## config.mk

```make
export PLATFORM = asap7
export DESIGN_NAME = wb_master_port
export DESIGN_NICKNAME = d
export VERILOG_FILES = /design/src/rtl/wb_pkg.sv /design/src/rtl/wb_byte_lane_swap.sv /design/src/rtl/wb_master_port.sv
export SDC_FILE = /design/constraint.sdc
export NUM_CORES = 1
export LEC_CHECK = 0
export BUFFER_PORTS_ARGS = -buffer_cell BUFx2_ASAP7_75t_R
export CAP_MARGIN = 30
export CORE_MARGIN = 1
export CORE_UTILIZATION = 30
export CORNER = WC
export DETAILED_ROUTE_END_ITERATION = 8
export SYNTH_ARGS = -nofsm -noshare
export SYNTH_HDL_FRONTEND = slang
export SYNTH_SLANG_ARGS = --single-unit
```

## constraint.sdc

```tcl
# times in ps, capacitances in fF
create_clock -name clk_i -period 880 [get_ports clk_i]
set_clock_uncertainty 20 [all_clocks]
set_input_delay 176 -clock clk_i [delete_from_list [all_inputs] [get_ports clk_i]]
set_output_delay 176 -clock clk_i [all_outputs]
set_load 0.5 [all_outputs]
```

## src/rtl/wb_pkg.sv

```systemverilog
// Shared types and helpers for the Wishbone initiator: FSM states, termination
// kinds with their priority order, and big-endian byte-lane swap functions.
package wb_pkg;

  typedef enum logic [1:0] {
    S_IDLE,
    S_BUS,
    S_BACKOFF,
    S_RESP
  } wb_master_state_t;

  typedef enum logic [1:0] {
    TERM_NONE,
    TERM_ACK,
    TERM_RTY,
    TERM_ERR
  } wb_term_t;

  // Lowest priority in the bottom slot, highest in the top slot.
  localparam logic [5:0] WB_TERM_PRIO = {TERM_ERR, TERM_RTY, TERM_ACK};

  function automatic logic [31:0] wb_swap32(input logic [31:0] d);
    return {d[7:0], d[15:8], d[23:16], d[31:24]};
  endfunction

  function automatic logic [3:0] wb_swap_sel(input logic [3:0] s);
    return {s[0], s[1], s[2], s[3]};
  endfunction

  function automatic wb_term_t wb_resolve_term(input logic err, input logic rty, input logic ack);
    wb_term_t res;
    wb_term_t kind;
    logic     hit;
    res = TERM_NONE;
    for (int i = 0; i < 3; i++) begin
      kind = wb_term_t'(WB_TERM_PRIO[2*i +: 2]);
      case (kind)
        TERM_ERR: hit = err;
        TERM_RTY: hit = rty;
        TERM_ACK: hit = ack;
        default:  hit = 1'b0;
      endcase
      if (hit) res = kind;
    end
    return res;
  endfunction

endpackage

```

## src/rtl/wb_byte_lane_swap.sv

```systemverilog
// Combinational core <-> big-endian bus lane swap for 32-bit data and 4-bit select.
// Zero latency, no flow control; used on both the write and the read paths.
module wb_byte_lane_swap
  import wb_pkg::*;
(
  input  logic [31:0] dat_i,
  input  logic [3:0]  sel_i,
  output logic [31:0] dat_o,
  output logic [3:0]  sel_o
);

  assign dat_o = wb_swap32(dat_i);
  assign sel_o = wb_swap_sel(sel_i);

endmodule

```

## src/rtl/wb_master_port.sv

```systemverilog
// Single-outstanding Wishbone classic initiator with retry, timeout and lane swap.
// Ready only in IDLE (one transaction per >=4 cycles); response is a 1-cycle pulse, no backpressure.
module wb_master_port
  import wb_pkg::*;
#(
  parameter int unsigned TIMEOUT_CYCLES = 255,
  parameter int unsigned MAX_RETRIES    = 3
) (
  input  logic        clk_i,
  input  logic        rst_i,
  input  logic        req_valid_i,
  output logic        req_ready_o,
  input  logic [31:0] req_addr_i,
  input  logic        req_we_i,
  input  logic [3:0]  req_be_i,
  input  logic [31:0] req_wdata_i,
  output logic        rsp_valid_o,
  output logic [31:0] rsp_rdata_o,
  output logic        rsp_err_o,
  output logic        rsp_timeout_o,
  output logic        cyc_o,
  output logic        stb_o,
  output logic [31:0] adr_o,
  output logic [3:0]  sel_o,
  output logic [31:0] dat_o,
  output logic        we_o,
  input  logic [31:0] dat_i,
  input  logic        ack_i,
  input  logic        err_i,
  input  logic        rty_i
);

  localparam int TW = $clog2(TIMEOUT_CYCLES + 1);
  localparam int RW = (MAX_RETRIES < 1) ? 1 : $clog2(MAX_RETRIES + 1);

  wb_master_state_t state_q;
  logic [TW-1:0]    timer_q;
  logic [RW-1:0]    retries_q;
  logic             req_ready_q;
  logic             cyc_q;
  logic             we_q;
  logic [31:0]      adr_q;
  logic [3:0]       sel_q;
  logic [31:0]      dat_q;
  logic             rsp_valid_q;
  logic [31:0]      rsp_rdata_q;
  logic             rsp_err_q;
  logic             rsp_timeout_q;

  logic [31:0] wr_dat_d;
  logic [3:0]  wr_sel_d;
  logic [31:0] rd_dat_d;
  logic [3:0]  rd_sel_unused;
  wb_term_t    term_d;

  wb_byte_lane_swap u_wr_swap (
    .dat_i (req_wdata_i),
    .sel_i (req_be_i),
    .dat_o (wr_dat_d),
    .sel_o (wr_sel_d)
  );

  wb_byte_lane_swap u_rd_swap (
    .dat_i (dat_i),
    .sel_i (sel_q),
    .dat_o (rd_dat_d),
    .sel_o (rd_sel_unused)
  );

  assign term_d = wb_resolve_term(err_i, rty_i, ack_i);

  always_ff @(posedge clk_i) begin
    if (rst_i) begin
      state_q       <= S_IDLE;
      timer_q       <= '0;
      retries_q     <= '0;
      req_ready_q   <= 1'b1;
      cyc_q         <= 1'b0;
      we_q          <= 1'b0;
      adr_q         <= '0;
      sel_q         <= '0;
      dat_q         <= '0;
      rsp_valid_q   <= 1'b0;
      rsp_rdata_q   <= '0;
      rsp_err_q     <= 1'b0;
      rsp_timeout_q <= 1'b0;
    end else begin
      rsp_valid_q <= 1'b0;
      case (state_q)
        S_IDLE: begin
          if (req_valid_i) begin
            adr_q       <= req_addr_i;
            we_q        <= req_we_i;
            sel_q       <= wr_sel_d;
            dat_q       <= wr_dat_d;
            retries_q   <= '0;
            timer_q     <= '0;
            cyc_q       <= 1'b1;
            req_ready_q <= 1'b0;
            state_q     <= S_BUS;
          end
        end
        S_BUS: begin
          timer_q <= timer_q + TW'(1);
          // Terminations are checked before the timeout so a late answer still wins.
          case (term_d)
            TERM_ERR: begin
              cyc_q       <= 1'b0;
              rsp_valid_q <= 1'b1;
              rsp_err_q   <= 1'b1;
              rsp_rdata_q <= '0;
              state_q     <= S_RESP;
            end
            TERM_RTY: begin
              cyc_q <= 1'b0;
              if (retries_q < RW'(MAX_RETRIES)) begin
                retries_q <= retries_q + RW'(1);
                state_q   <= S_BACKOFF;
              end else begin
                rsp_valid_q <= 1'b1;
                rsp_err_q   <= 1'b1;
                rsp_rdata_q <= '0;
                state_q     <= S_RESP;
              end
            end
            TERM_ACK: begin
              cyc_q       <= 1'b0;
              rsp_valid_q <= 1'b1;
              rsp_err_q   <= 1'b0;
              rsp_rdata_q <= we_q ? 32'h0 : rd_dat_d;
              state_q     <= S_RESP;
            end
            default: begin
              if (timer_q == TW'(TIMEOUT_CYCLES - 1)) begin
                cyc_q         <= 1'b0;
                rsp_valid_q   <= 1'b1;
                rsp_err_q     <= 1'b1;
                rsp_timeout_q <= 1'b1;
                rsp_rdata_q   <= '0;
                state_q       <= S_RESP;
              end
            end
          endcase
        end
        S_BACKOFF: begin
          timer_q <= '0;
          cyc_q   <= 1'b1;
          state_q <= S_BUS;
        end
        S_RESP: begin
          rsp_err_q     <= 1'b0;
          rsp_timeout_q <= 1'b0;
          rsp_rdata_q   <= '0;
          req_ready_q   <= 1'b1;
          state_q       <= S_IDLE;
        end
        default: state_q <= S_IDLE;
      endcase
    end
  end

  assign req_ready_o   = req_ready_q;
  assign cyc_o         = cyc_q;
  assign stb_o         = cyc_q;
  assign adr_o         = adr_q;
  assign we_o          = we_q;
  assign sel_o         = sel_q;
  assign dat_o         = dat_q;
  assign rsp_valid_o   = rsp_valid_q;
  assign rsp_rdata_o   = rsp_rdata_q;
  assign rsp_err_o     = rsp_err_q;
  assign rsp_timeout_o = rsp_timeout_q;

endmodule

```

## asap7_excerpts/config.mk

```make
# Excerpt of asap7/config.mk
# The design's config.mk overrides what is set with ?=.
export DONT_USE_CELLS          = *x1p*_ASAP7* *xp*_ASAP7*
export DONT_USE_CELLS          += SDF* ICG*
export PLACE_DENSITY ?= 0.60
export MIN_ROUTING_LAYER       ?= M2
export MIN_CLK_ROUTING_LAYER   ?= M4
export MAX_ROUTING_LAYER       ?= M7
```

## asap7_excerpts/tech.lef

```lef
# Excerpt of asap7/lef/asap7_tech_1x_201209.lef
LAYER M2
  TYPE ROUTING ;
  DIRECTION HORIZONTAL ;
  WIDTH 0.018 ;
  PITCH 0.045 0.036 ;
END M2
LAYER M3
  TYPE ROUTING ;
  DIRECTION VERTICAL ;
  PITCH 0.036 ;
  WIDTH 0.018 ;
END M3
LAYER M4
  TYPE ROUTING ;
  DIRECTION HORIZONTAL ;
  PITCH 0.048 ;
  WIDTH 0.024 ;
END M4
LAYER M5
  TYPE ROUTING ;
  DIRECTION VERTICAL ;
  PITCH 0.048 ;
  WIDTH 0.024 ;
END M5
LAYER M6
  TYPE ROUTING ;
  DIRECTION HORIZONTAL ;
  PITCH 0.064 ;
  WIDTH 0.032 ;
END M6
LAYER M7
  TYPE ROUTING ;
  DIRECTION VERTICAL ;
  PITCH 0.064 ;
  WIDTH 0.032 ;
  TYPE ROUTING ;
  DIRECTION VERTICAL ;
END M7
# Excerpt of asap7/lef/asap7sc7p5t_28_R_1x_220121a.lef
SITE asap7sc7p5t
  CLASS CORE ;
  SIZE 0.054 BY 0.270 ;
END asap7sc7p5t
```

## asap7_excerpts/setRC.tcl

```tcl
# Excerpt of asap7/setRC.tcl
# kohm/um and fF/um, for estimates until the routed wires are extracted.
set_layer_rc -layer M2 -resistance 4.62311E-02 -capacitance 1.84542E-01
set_layer_rc -layer M3 -resistance 3.63251E-02 -capacitance 1.53955E-01
set_layer_rc -layer M4 -resistance 2.03083E-02 -capacitance 1.89434E-01
set_layer_rc -layer M5 -resistance 1.93005E-02 -capacitance 1.71593E-01
set_layer_rc -layer M6 -resistance 1.18619E-02 -capacitance 1.76146E-01
set_layer_rc -layer M7 -resistance 1.25311E-02 -capacitance 1.47030E-01
set_wire_rc -signal -resistance 3.23151E-02 -capacitance 1.73323E-01
set_wire_rc -clock -resistance 5.13971E-02 -capacitance 1.44549E-01
```

## asap7_excerpts/cells.lib

```liberty
/* An excerpt, not the whole library; the values are those that the flow read. It holds, for a
   selection of cell families, the type with the most total area after synthesis. Some cells of the
   worst setup path after synthesis are included. Delay tables are given for some arcs of that path,
   cut to the rows and columns near its slews and loads. Of an arc's conditions, only those that set
   its delay on the path are kept. Units and nominal conditions, the same in each file, are given
   once. Everything else is left out. */
/* asap7/lib/NLDM/asap7sc7p5t_INVBUF_RVT_SS_nldm_220122.lib.gz */
library (asap7sc7p5t_INVBUF_RVT_SS_nldm_211120) {
  delay_model : table_lookup;
  capacitive_load_unit (1,ff);
  leakage_power_unit : "1pW";
  time_unit : "1ps";
  voltage_unit : "1V";
  input_threshold_pct_fall : 50;
  input_threshold_pct_rise : 50;
  nom_temperature : 100;
  nom_voltage : 0.63;
  output_threshold_pct_fall : 50;
  output_threshold_pct_rise : 50;
  slew_lower_threshold_pct_fall : 10;
  slew_lower_threshold_pct_rise : 10;
  slew_upper_threshold_pct_fall : 90;
  slew_upper_threshold_pct_rise : 90;
  operating_conditions (PVT_0P63V_100C) {
    process : 1;
    temperature : 100;
    voltage : 0.63;
  }
  lu_table_template (delay_template_7x7_x1) {
    variable_1 : input_net_transition;
    variable_2 : total_output_net_capacitance;
  }
  cell (BUFx2_ASAP7_75t_R) {
    area : 0.0729;
    leakage_power () {
      value : 1885.9;
    }
    pin (Y) {
      direction : output;
      function : "A";
      timing () {
        related_pin : "A";
        timing_sense : positive_unate;
        timing_type : combinational;
        cell_rise (delay_template_7x7_x1) {
          index_1 ("5, 10, 20");
          index_2 ("1.44, 2.88, 5.76");
          values ( \
            "24.4071, 29.7048, 39.3654", \
            "26.3042, 31.6256, 41.1868", \
            "29.897, 35.1704, 44.8399" \
          );
        }
        cell_fall (delay_template_7x7_x1) {
          index_1 ("10, 20, 40");
          index_2 ("2.88, 5.76, 11.52");
          values ( \
            "33.9744, 41.8852, 56.3616", \
            "37.607, 45.5072, 60.0092", \
            "44.6455, 52.5143, 66.8659" \
          );
        }
      }
    }
    pin (A) {
      direction : input;
      capacitance : 0.5065;
      rise_capacitance : 0.5065;
      fall_capacitance : 0.506375;
    }
  }
  cell (INVx1_ASAP7_75t_R) {
    area : 0.04374;
    pin (Y) {
      direction : output;
      function : "!A";
      timing () {
        related_pin : "A";
        timing_sense : negative_unate;
        timing_type : combinational;
        cell_fall (delay_template_7x7_x1) {
          index_1 ("5, 10");
          index_2 ("0.72, 1.44");
          values ( \
            "8.10077, 11.6397", \
            "10.0385, 13.475" \
          );
        }
      }
    }
    pin (A) {
      direction : input;
      capacitance : 0.578766;
      rise_capacitance : 0.578766;
      fall_capacitance : 0.578112;
    }
  }
}
/* asap7/lib/NLDM/asap7sc7p5t_OA_RVT_SS_nldm_211120.lib.gz */
library (asap7sc7p5t_OA_RVT_SS_nldm_211120) {
  lu_table_template (delay_template_7x7_x1) {
    variable_1 : input_net_transition;
    variable_2 : total_output_net_capacitance;
  }
  cell (OA211x2_ASAP7_75t_R) {
    area : 0.11664;
    leakage_power () {
      value : 2244.72;
    }
    pin (Y) {
      direction : output;
      function : "(A1 * B * C) + (A2 * B * C)";
      timing () {
        related_pin : "B";
        timing_sense : positive_unate;
        timing_type : combinational;
        when : "(A1 * !A2 * C)";
        cell_rise (delay_template_7x7_x1) {
          index_1 ("20, 40");
          index_2 ("1.44, 2.88");
          values ( \
            "42.9015, 49.4173", \
            "48.0849, 54.5806" \
          );
        }
      }
    }
    pin (A1) {
      direction : input;
      capacitance : 0.452518;
      rise_capacitance : 0.450054;
      fall_capacitance : 0.452518;
    }
    pin (A2) {
      direction : input;
      capacitance : 0.481403;
      rise_capacitance : 0.481403;
      fall_capacitance : 0.480953;
    }
    pin (B) {
      direction : input;
      capacitance : 0.364942;
      rise_capacitance : 0.364942;
      fall_capacitance : 0.359935;
    }
    pin (C) {
      direction : input;
      capacitance : 0.375156;
      rise_capacitance : 0.375156;
      fall_capacitance : 0.368269;
    }
  }
}
/* asap7/lib/NLDM/asap7sc7p5t_SEQ_RVT_SS_nldm_220123.lib */
library (asap7sc7p5t_SEQ_RVT_SS_nldm_220123) {
  cell (DFFHQNx1_ASAP7_75t_R) {
    area : 0.2916;
    leakage_power () {
      value : 3148.24;
    }
    pin (QN) {
      direction : output;
      function : "IQN";
    }
    pin (CLK) {
      direction : input;
      capacitance : 0.446638;
      rise_capacitance : 0.446567;
      fall_capacitance : 0.446638;
    }
    pin (D) {
      direction : input;
      capacitance : 0.524726;
      rise_capacitance : 0.524726;
      fall_capacitance : 0.518657;
    }
    ff (IQN,IQNN) {
      clocked_on : "CLK";
      next_state : "!D";
    }
  }
}
/* asap7/lib/NLDM/asap7sc7p5t_SIMPLE_RVT_SS_nldm_211120.lib.gz */
library (asap7sc7p5t_SIMPLE_RVT_SS_nldm_211120) {
  lu_table_template (delay_template_7x7_x1) {
    variable_1 : input_net_transition;
    variable_2 : total_output_net_capacitance;
  }
  cell (NAND2x1_ASAP7_75t_R) {
    area : 0.08748;
    leakage_power () {
      value : 1019.9;
    }
    pin (Y) {
      direction : output;
      function : "(!A) + (!B)";
      timing () {
        related_pin : "B";
        timing_sense : negative_unate;
        timing_type : combinational;
        cell_rise (delay_template_7x7_x1) {
          index_1 ("20, 40, 80");
          index_2 ("0.72, 1.44");
          values ( \
            "17.548, 22.3197", \
            "23.1055, 29.3877", \
            "30.7731, 39.3122" \
          );
        }
      }
    }
    pin (A) {
      direction : input;
      capacitance : 0.924899;
      rise_capacitance : 0.924899;
      fall_capacitance : 0.89242;
    }
    pin (B) {
      direction : input;
      capacitance : 0.924444;
      rise_capacitance : 0.924352;
      fall_capacitance : 0.924444;
    }
  }
  cell (OR2x2_ASAP7_75t_R) {
    area : 0.08748;
    pin (Y) {
      direction : output;
      function : "(A) + (B)";
      timing () {
        related_pin : "A";
        timing_sense : positive_unate;
        timing_type : combinational;
        cell_fall (delay_template_7x7_x1) {
          index_1 ("10, 20");
          index_2 ("1.44, 2.88, 5.76");
          values ( \
            "36.8618, 42.101, 50.722", \
            "39.4118, 44.6492, 53.2617" \
          );
        }
      }
    }
    pin (A) {
      direction : input;
      capacitance : 0.473034;
      rise_capacitance : 0.464643;
      fall_capacitance : 0.473034;
    }
    pin (B) {
      direction : input;
      capacitance : 0.486821;
      rise_capacitance : 0.486821;
      fall_capacitance : 0.485815;
    }
  }
}
```

# Cells and area after synthesis, for the excerpt's cell types

Instances and area:

| cell type                     | number | total area (um^2) |
|---|---|---|
| DFFHQNx1                      | 118    | 34.409 |
| OA211x2                       | 75     | 8.748 |
| BUFx2                         | 107    | 7.800 |
| NAND2x1                       | 75     | 6.561 |
| INVx1                         | 122    | 5.336 |
| OR2x2                         | 2      | 0.175 |
| types not in the excerpt (18) | 157    | 14.959 |
| all cells                     | 656    | 77.988 |

# Slew, load and delay along the worst setup path after synthesis

Ideal clock, no wire load.

Kind: in2reg
Arrival at the input port: 176.0 ps

Arc by arc:

| cell type | timing arc | edge in and out | input transition (ps) | fanout | load capacitance (fF) | arc delay (ps) |
|---|---|---|---|---|---|---|
| INVx1     | A to Y     | rise to fall    | 0.0                   | 2      | 1.00                  | 7.6 |
| OR2x2     | A to Y     | fall to fall    | 12.0                  | 1      | 0.51                  | 34.0 |
| BUFx2     | A to Y     | fall to fall    | 13.0                  | 6      | 3.04                  | 35.5 |
| BUFx2     | A to Y     | fall to fall    | 22.6                  | 10     | 5.64                  | 46.1 |
| BUFx3     | A to Y     | fall to fall    | 35.0                  | 10     | 9.24                  | 50.4 |
| NAND2x1   | B to Y     | fall to rise    | 37.7                  | 1      | 0.36                  | 19.5 |
| OA211x2   | B to Y     | rise to rise    | 23.3                  | 1      | 0.51                  | 39.5 |
| BUFx2     | A to Y     | rise to rise    | 16.1                  | 1      | 0.52                  | 25.1 |

Data arrival time: 433.7 ps
Data required time: 832.4 ps
Slack: 398.8 ps

==> summary.md <==
| Metric | Value |
|---|---|
| Die height | 18.1 um |
| Total Routing Usage GR | about 6.4% |
| FF-to-FF setup slack | around 340 ps |
| Avg Cell Area, Syn | roughly 0.12 um2 |
| Reg2reg end | adr_o[10] |
| CP endpoint kind | flop |
| Count of different cell masters after synthesis | 24 |
| Grt peak-use layer | M2 |
| CTS buffer count | 17 |
| Largest net degree at the start of global routing | 67 |
| Post-Syn Nets | ~760 |
| Vias per inst | around 6 |
| Top-count cell post-synth | INVx1 |
| Drc violations | 0 |
| Hold Vio Cnt, Final | 0 |
| Routed wire length | between 1500 and 2000 um |
| GRT overflow | 0 |
| Placed Instances | between 800 and 900 |
| Synth Instances | around 660 |
| # setup viols final | 0 |
| Post-Layout Cell Count | between 900 and 1000 |
| Synth area leaders | DFFHQNx1 44%, OA211x2 11%, BUFx2 10%, NAND2x1 8.4%, INVx1 6.8% |
| DP Wirelength | about 1200 um |
| Slowest stage delay, CP | between 100 and 150 ps |
| Buffers & Inverters on Critical Path | 1 |
| M4 Resource Use GR | 5.33% |
| DRT iter0 DRCs | 98 |
| Core area | ~260 um2 |
| Antenna diode count | 0 |
| Global-route track usage on M3 | 9.66% |
| Main flop type after synthesis | DFFHQNx1 |
| WP data required | 972 ps |
| RSZ-0062 raised after global routing | no |
| Routing usage on M2 | between 15 and 20% |
| Worst Tran Pin Value | 227 ps |
| Post-synthesis sequential area ratio | 44.1% |
| CP startpoint | state_q[1] |
| RD Place Congestion | between 0.5 and 0.6 |
| Fin crit share | about three fifths |
| Share of post-route cells with drive strength above 1 | approximately 46% |
| Die Area | around 330 um2 |
| CTS tree | built |
| Critical path class | reg -> reg |
| Max Freq | between 1500 and 2000 MHz |
| Post-route ant nets | 0 |
| Reg2Reg Depth | 5 |
| Vias in the first global route | between 5000 and 6000 |
| DR vias | approximately 5500 |
| PD cells | 3750 nW/um2 |
| Ports | roughly 210 |
| Root buffer cell | BUFx4 |
| Worst path cell trace | NAND2x1 > OR2x2 > BUFx5 > NAND2x1 > OA211x2 |
| Routed WL per cell | 1.89 um |
| CP Depth | 5 |
| 1st-pass router iterations | 3 |
| Synth Register Bits | between 100 and 150 |
| Final min period | between 500 and 600 ps |
| Die width | 18.1 um |
| Final setup TNS | 0 ps |
| Max Buffers Root-to-Sink | 2 |
| First-pass GRT wire length | approximately 2700 um |
| YS warnings | 1 |
| Max-cap violations | 0 |
| Area grow syn2layout | 23.3% |
| Final nets | around 890 |
| Cell taking the most area after synthesis | DFFHQNx1 |
| CTS Sinks | approximately 120 |
| Peak supply drop | 0.00123 V |
| Run status | completed |
| Crit path to | adr_o[10] |
| Final max-slew violation count | 0 |
| Crit-path leading delay family | simple AND/OR/NAND/NOR gates |
| Synth top area share | 44.1% |
| H-tree depth | 4 |
| Leak | between 1 and 1.5 uW |
| Area of the mapped netlist | ~80 um2 |
| FF-to-FF Start | state_q[1] |
| Cts hold-fix bufs | 0 |
| Hold Path Origin | rsp_timeout_o |
| Clk slew on worst S/H paths | between 20 and 25 ps |
| Crit-path max FO | ~40 |
| Core Rows | 59 |
| Worst path most repeated cell | NAND2x1 |
| WP data arrival | ~630 ps |
| Hold WC Path Type | reg -> reg |
| CP max-delay cell | DFFHQNx1 |
| Post-synthesis async set-or-reset flop share | 0% |
| IO buf count | 213 |
| Top cells by count, synth | 122 x INVx1, 118 x DFFHQNx1, 107 x BUFx2 |
| Post-CTS Setup Bufs | 0 |
| Critical Path Start Type | flop |
| Worst slew margin | between 20 and 30% |
| Initial core utilization | between 30% and 40% |
| PostCTS Resize Cnt | 0 |
| Worst skew pair latency | 122 ps |
[placed cells by master, fill, tap and decap left out, types with 5 or more instances in the layout]
master	instances
DFFHQNx1	118
BUFx10	17
AND3x1	36
OA211x2	75
AO21x2	29
INVx6	5
AO21x1	10
NAND2x1	75
OR3x1	8
OR4x1	6
BUFx2	215
NOR2x1	37
INVx1	121
[area by class of cell]
| class | count | area, um2 |
|---|---|---|
| clock buffer | 22 | 5.32 |
| clock inverter | 10 | 1.50 |
| fill | 1261 | 160 |
| inverter | 122 | 5.37 |
| multi-input combinational | 302 | 29.8 |
| sequential | 118 | 34.4 |
| tap | 118 | 3.44 |
| timing repair buffer | 221 | 16.3 |
[state kept, by name, indices dropped and copies added, names as in the netlist, 2 cells and up]
| name | cells |
|---|---|
| adr_o | 32 |
| timer_q | 8 |
| state_q | 2 |
| sel_o | 4 |
| rsp_rdata_o | 32 |
| dat_o | 32 |
| retries_q | 2 |
[cell families after synthesis]
kind of cell | Yosys count | synth area share, %
buf+inv | 236 | 17.6
compound gates | 131 | 18.9
flops | 118 | 44.1
simple gates | 171 | 19.4
[per-layer routing]
metal / share of wire [%] / wire (um)
M4: 17 / 297
M7: 0 / 0
M2: 42 / 731
M3: 36 / 628
M6: 0 / 0
M5: 4.2 / 73
[power by group]
part / switching (uW) / internal, uW
logic: 21.4 / 25.8
registers: 6.11 / 137
clock network: 61.4 / 108
[per-stage QoR]
step	hold slack, ps	total power, uW	instance area, um2	utilization (%)	worst slack [ps]
floorplan	62.8	185	78.0	-	399
finish	68.6	361	96.2	37.5	339
CTS	69.9	364	96.2	37.5	339
global route	69.3	372	96.2	37.5	317
detailed placement	69.7	195	89.3	34.8	269
global placement	66.4	195	89.3	34.8	272
[worst min-delay path by stage]
| stage | slack [ps] | to | depth (start not counted) |
|---|---|---|---|
| 2_1_floorplan | 63 | rsp_timeout_o | 1 |
| 3_3_place_gp | 66 | rsp_timeout_o | 1 |
| 3_5_place_dp | 70 | rsp_timeout_o | 1 |
| 4_1_cts | 70 | rsp_timeout_o | 1 |
| 5_1_grt | 69 | dat_o[30] | 2 |
| 6_report | 69 | rsp_timeout_o | 1 |
[worst register-to-register path, stage by stage (launching register included)]
cell      delay (ps)
DFFHQNx1         123
NAND2x1           46
OR2x2            120
BUFx5            136
NAND2x1           30
OA211x2           57
Power figures use the tool's default switching activity.
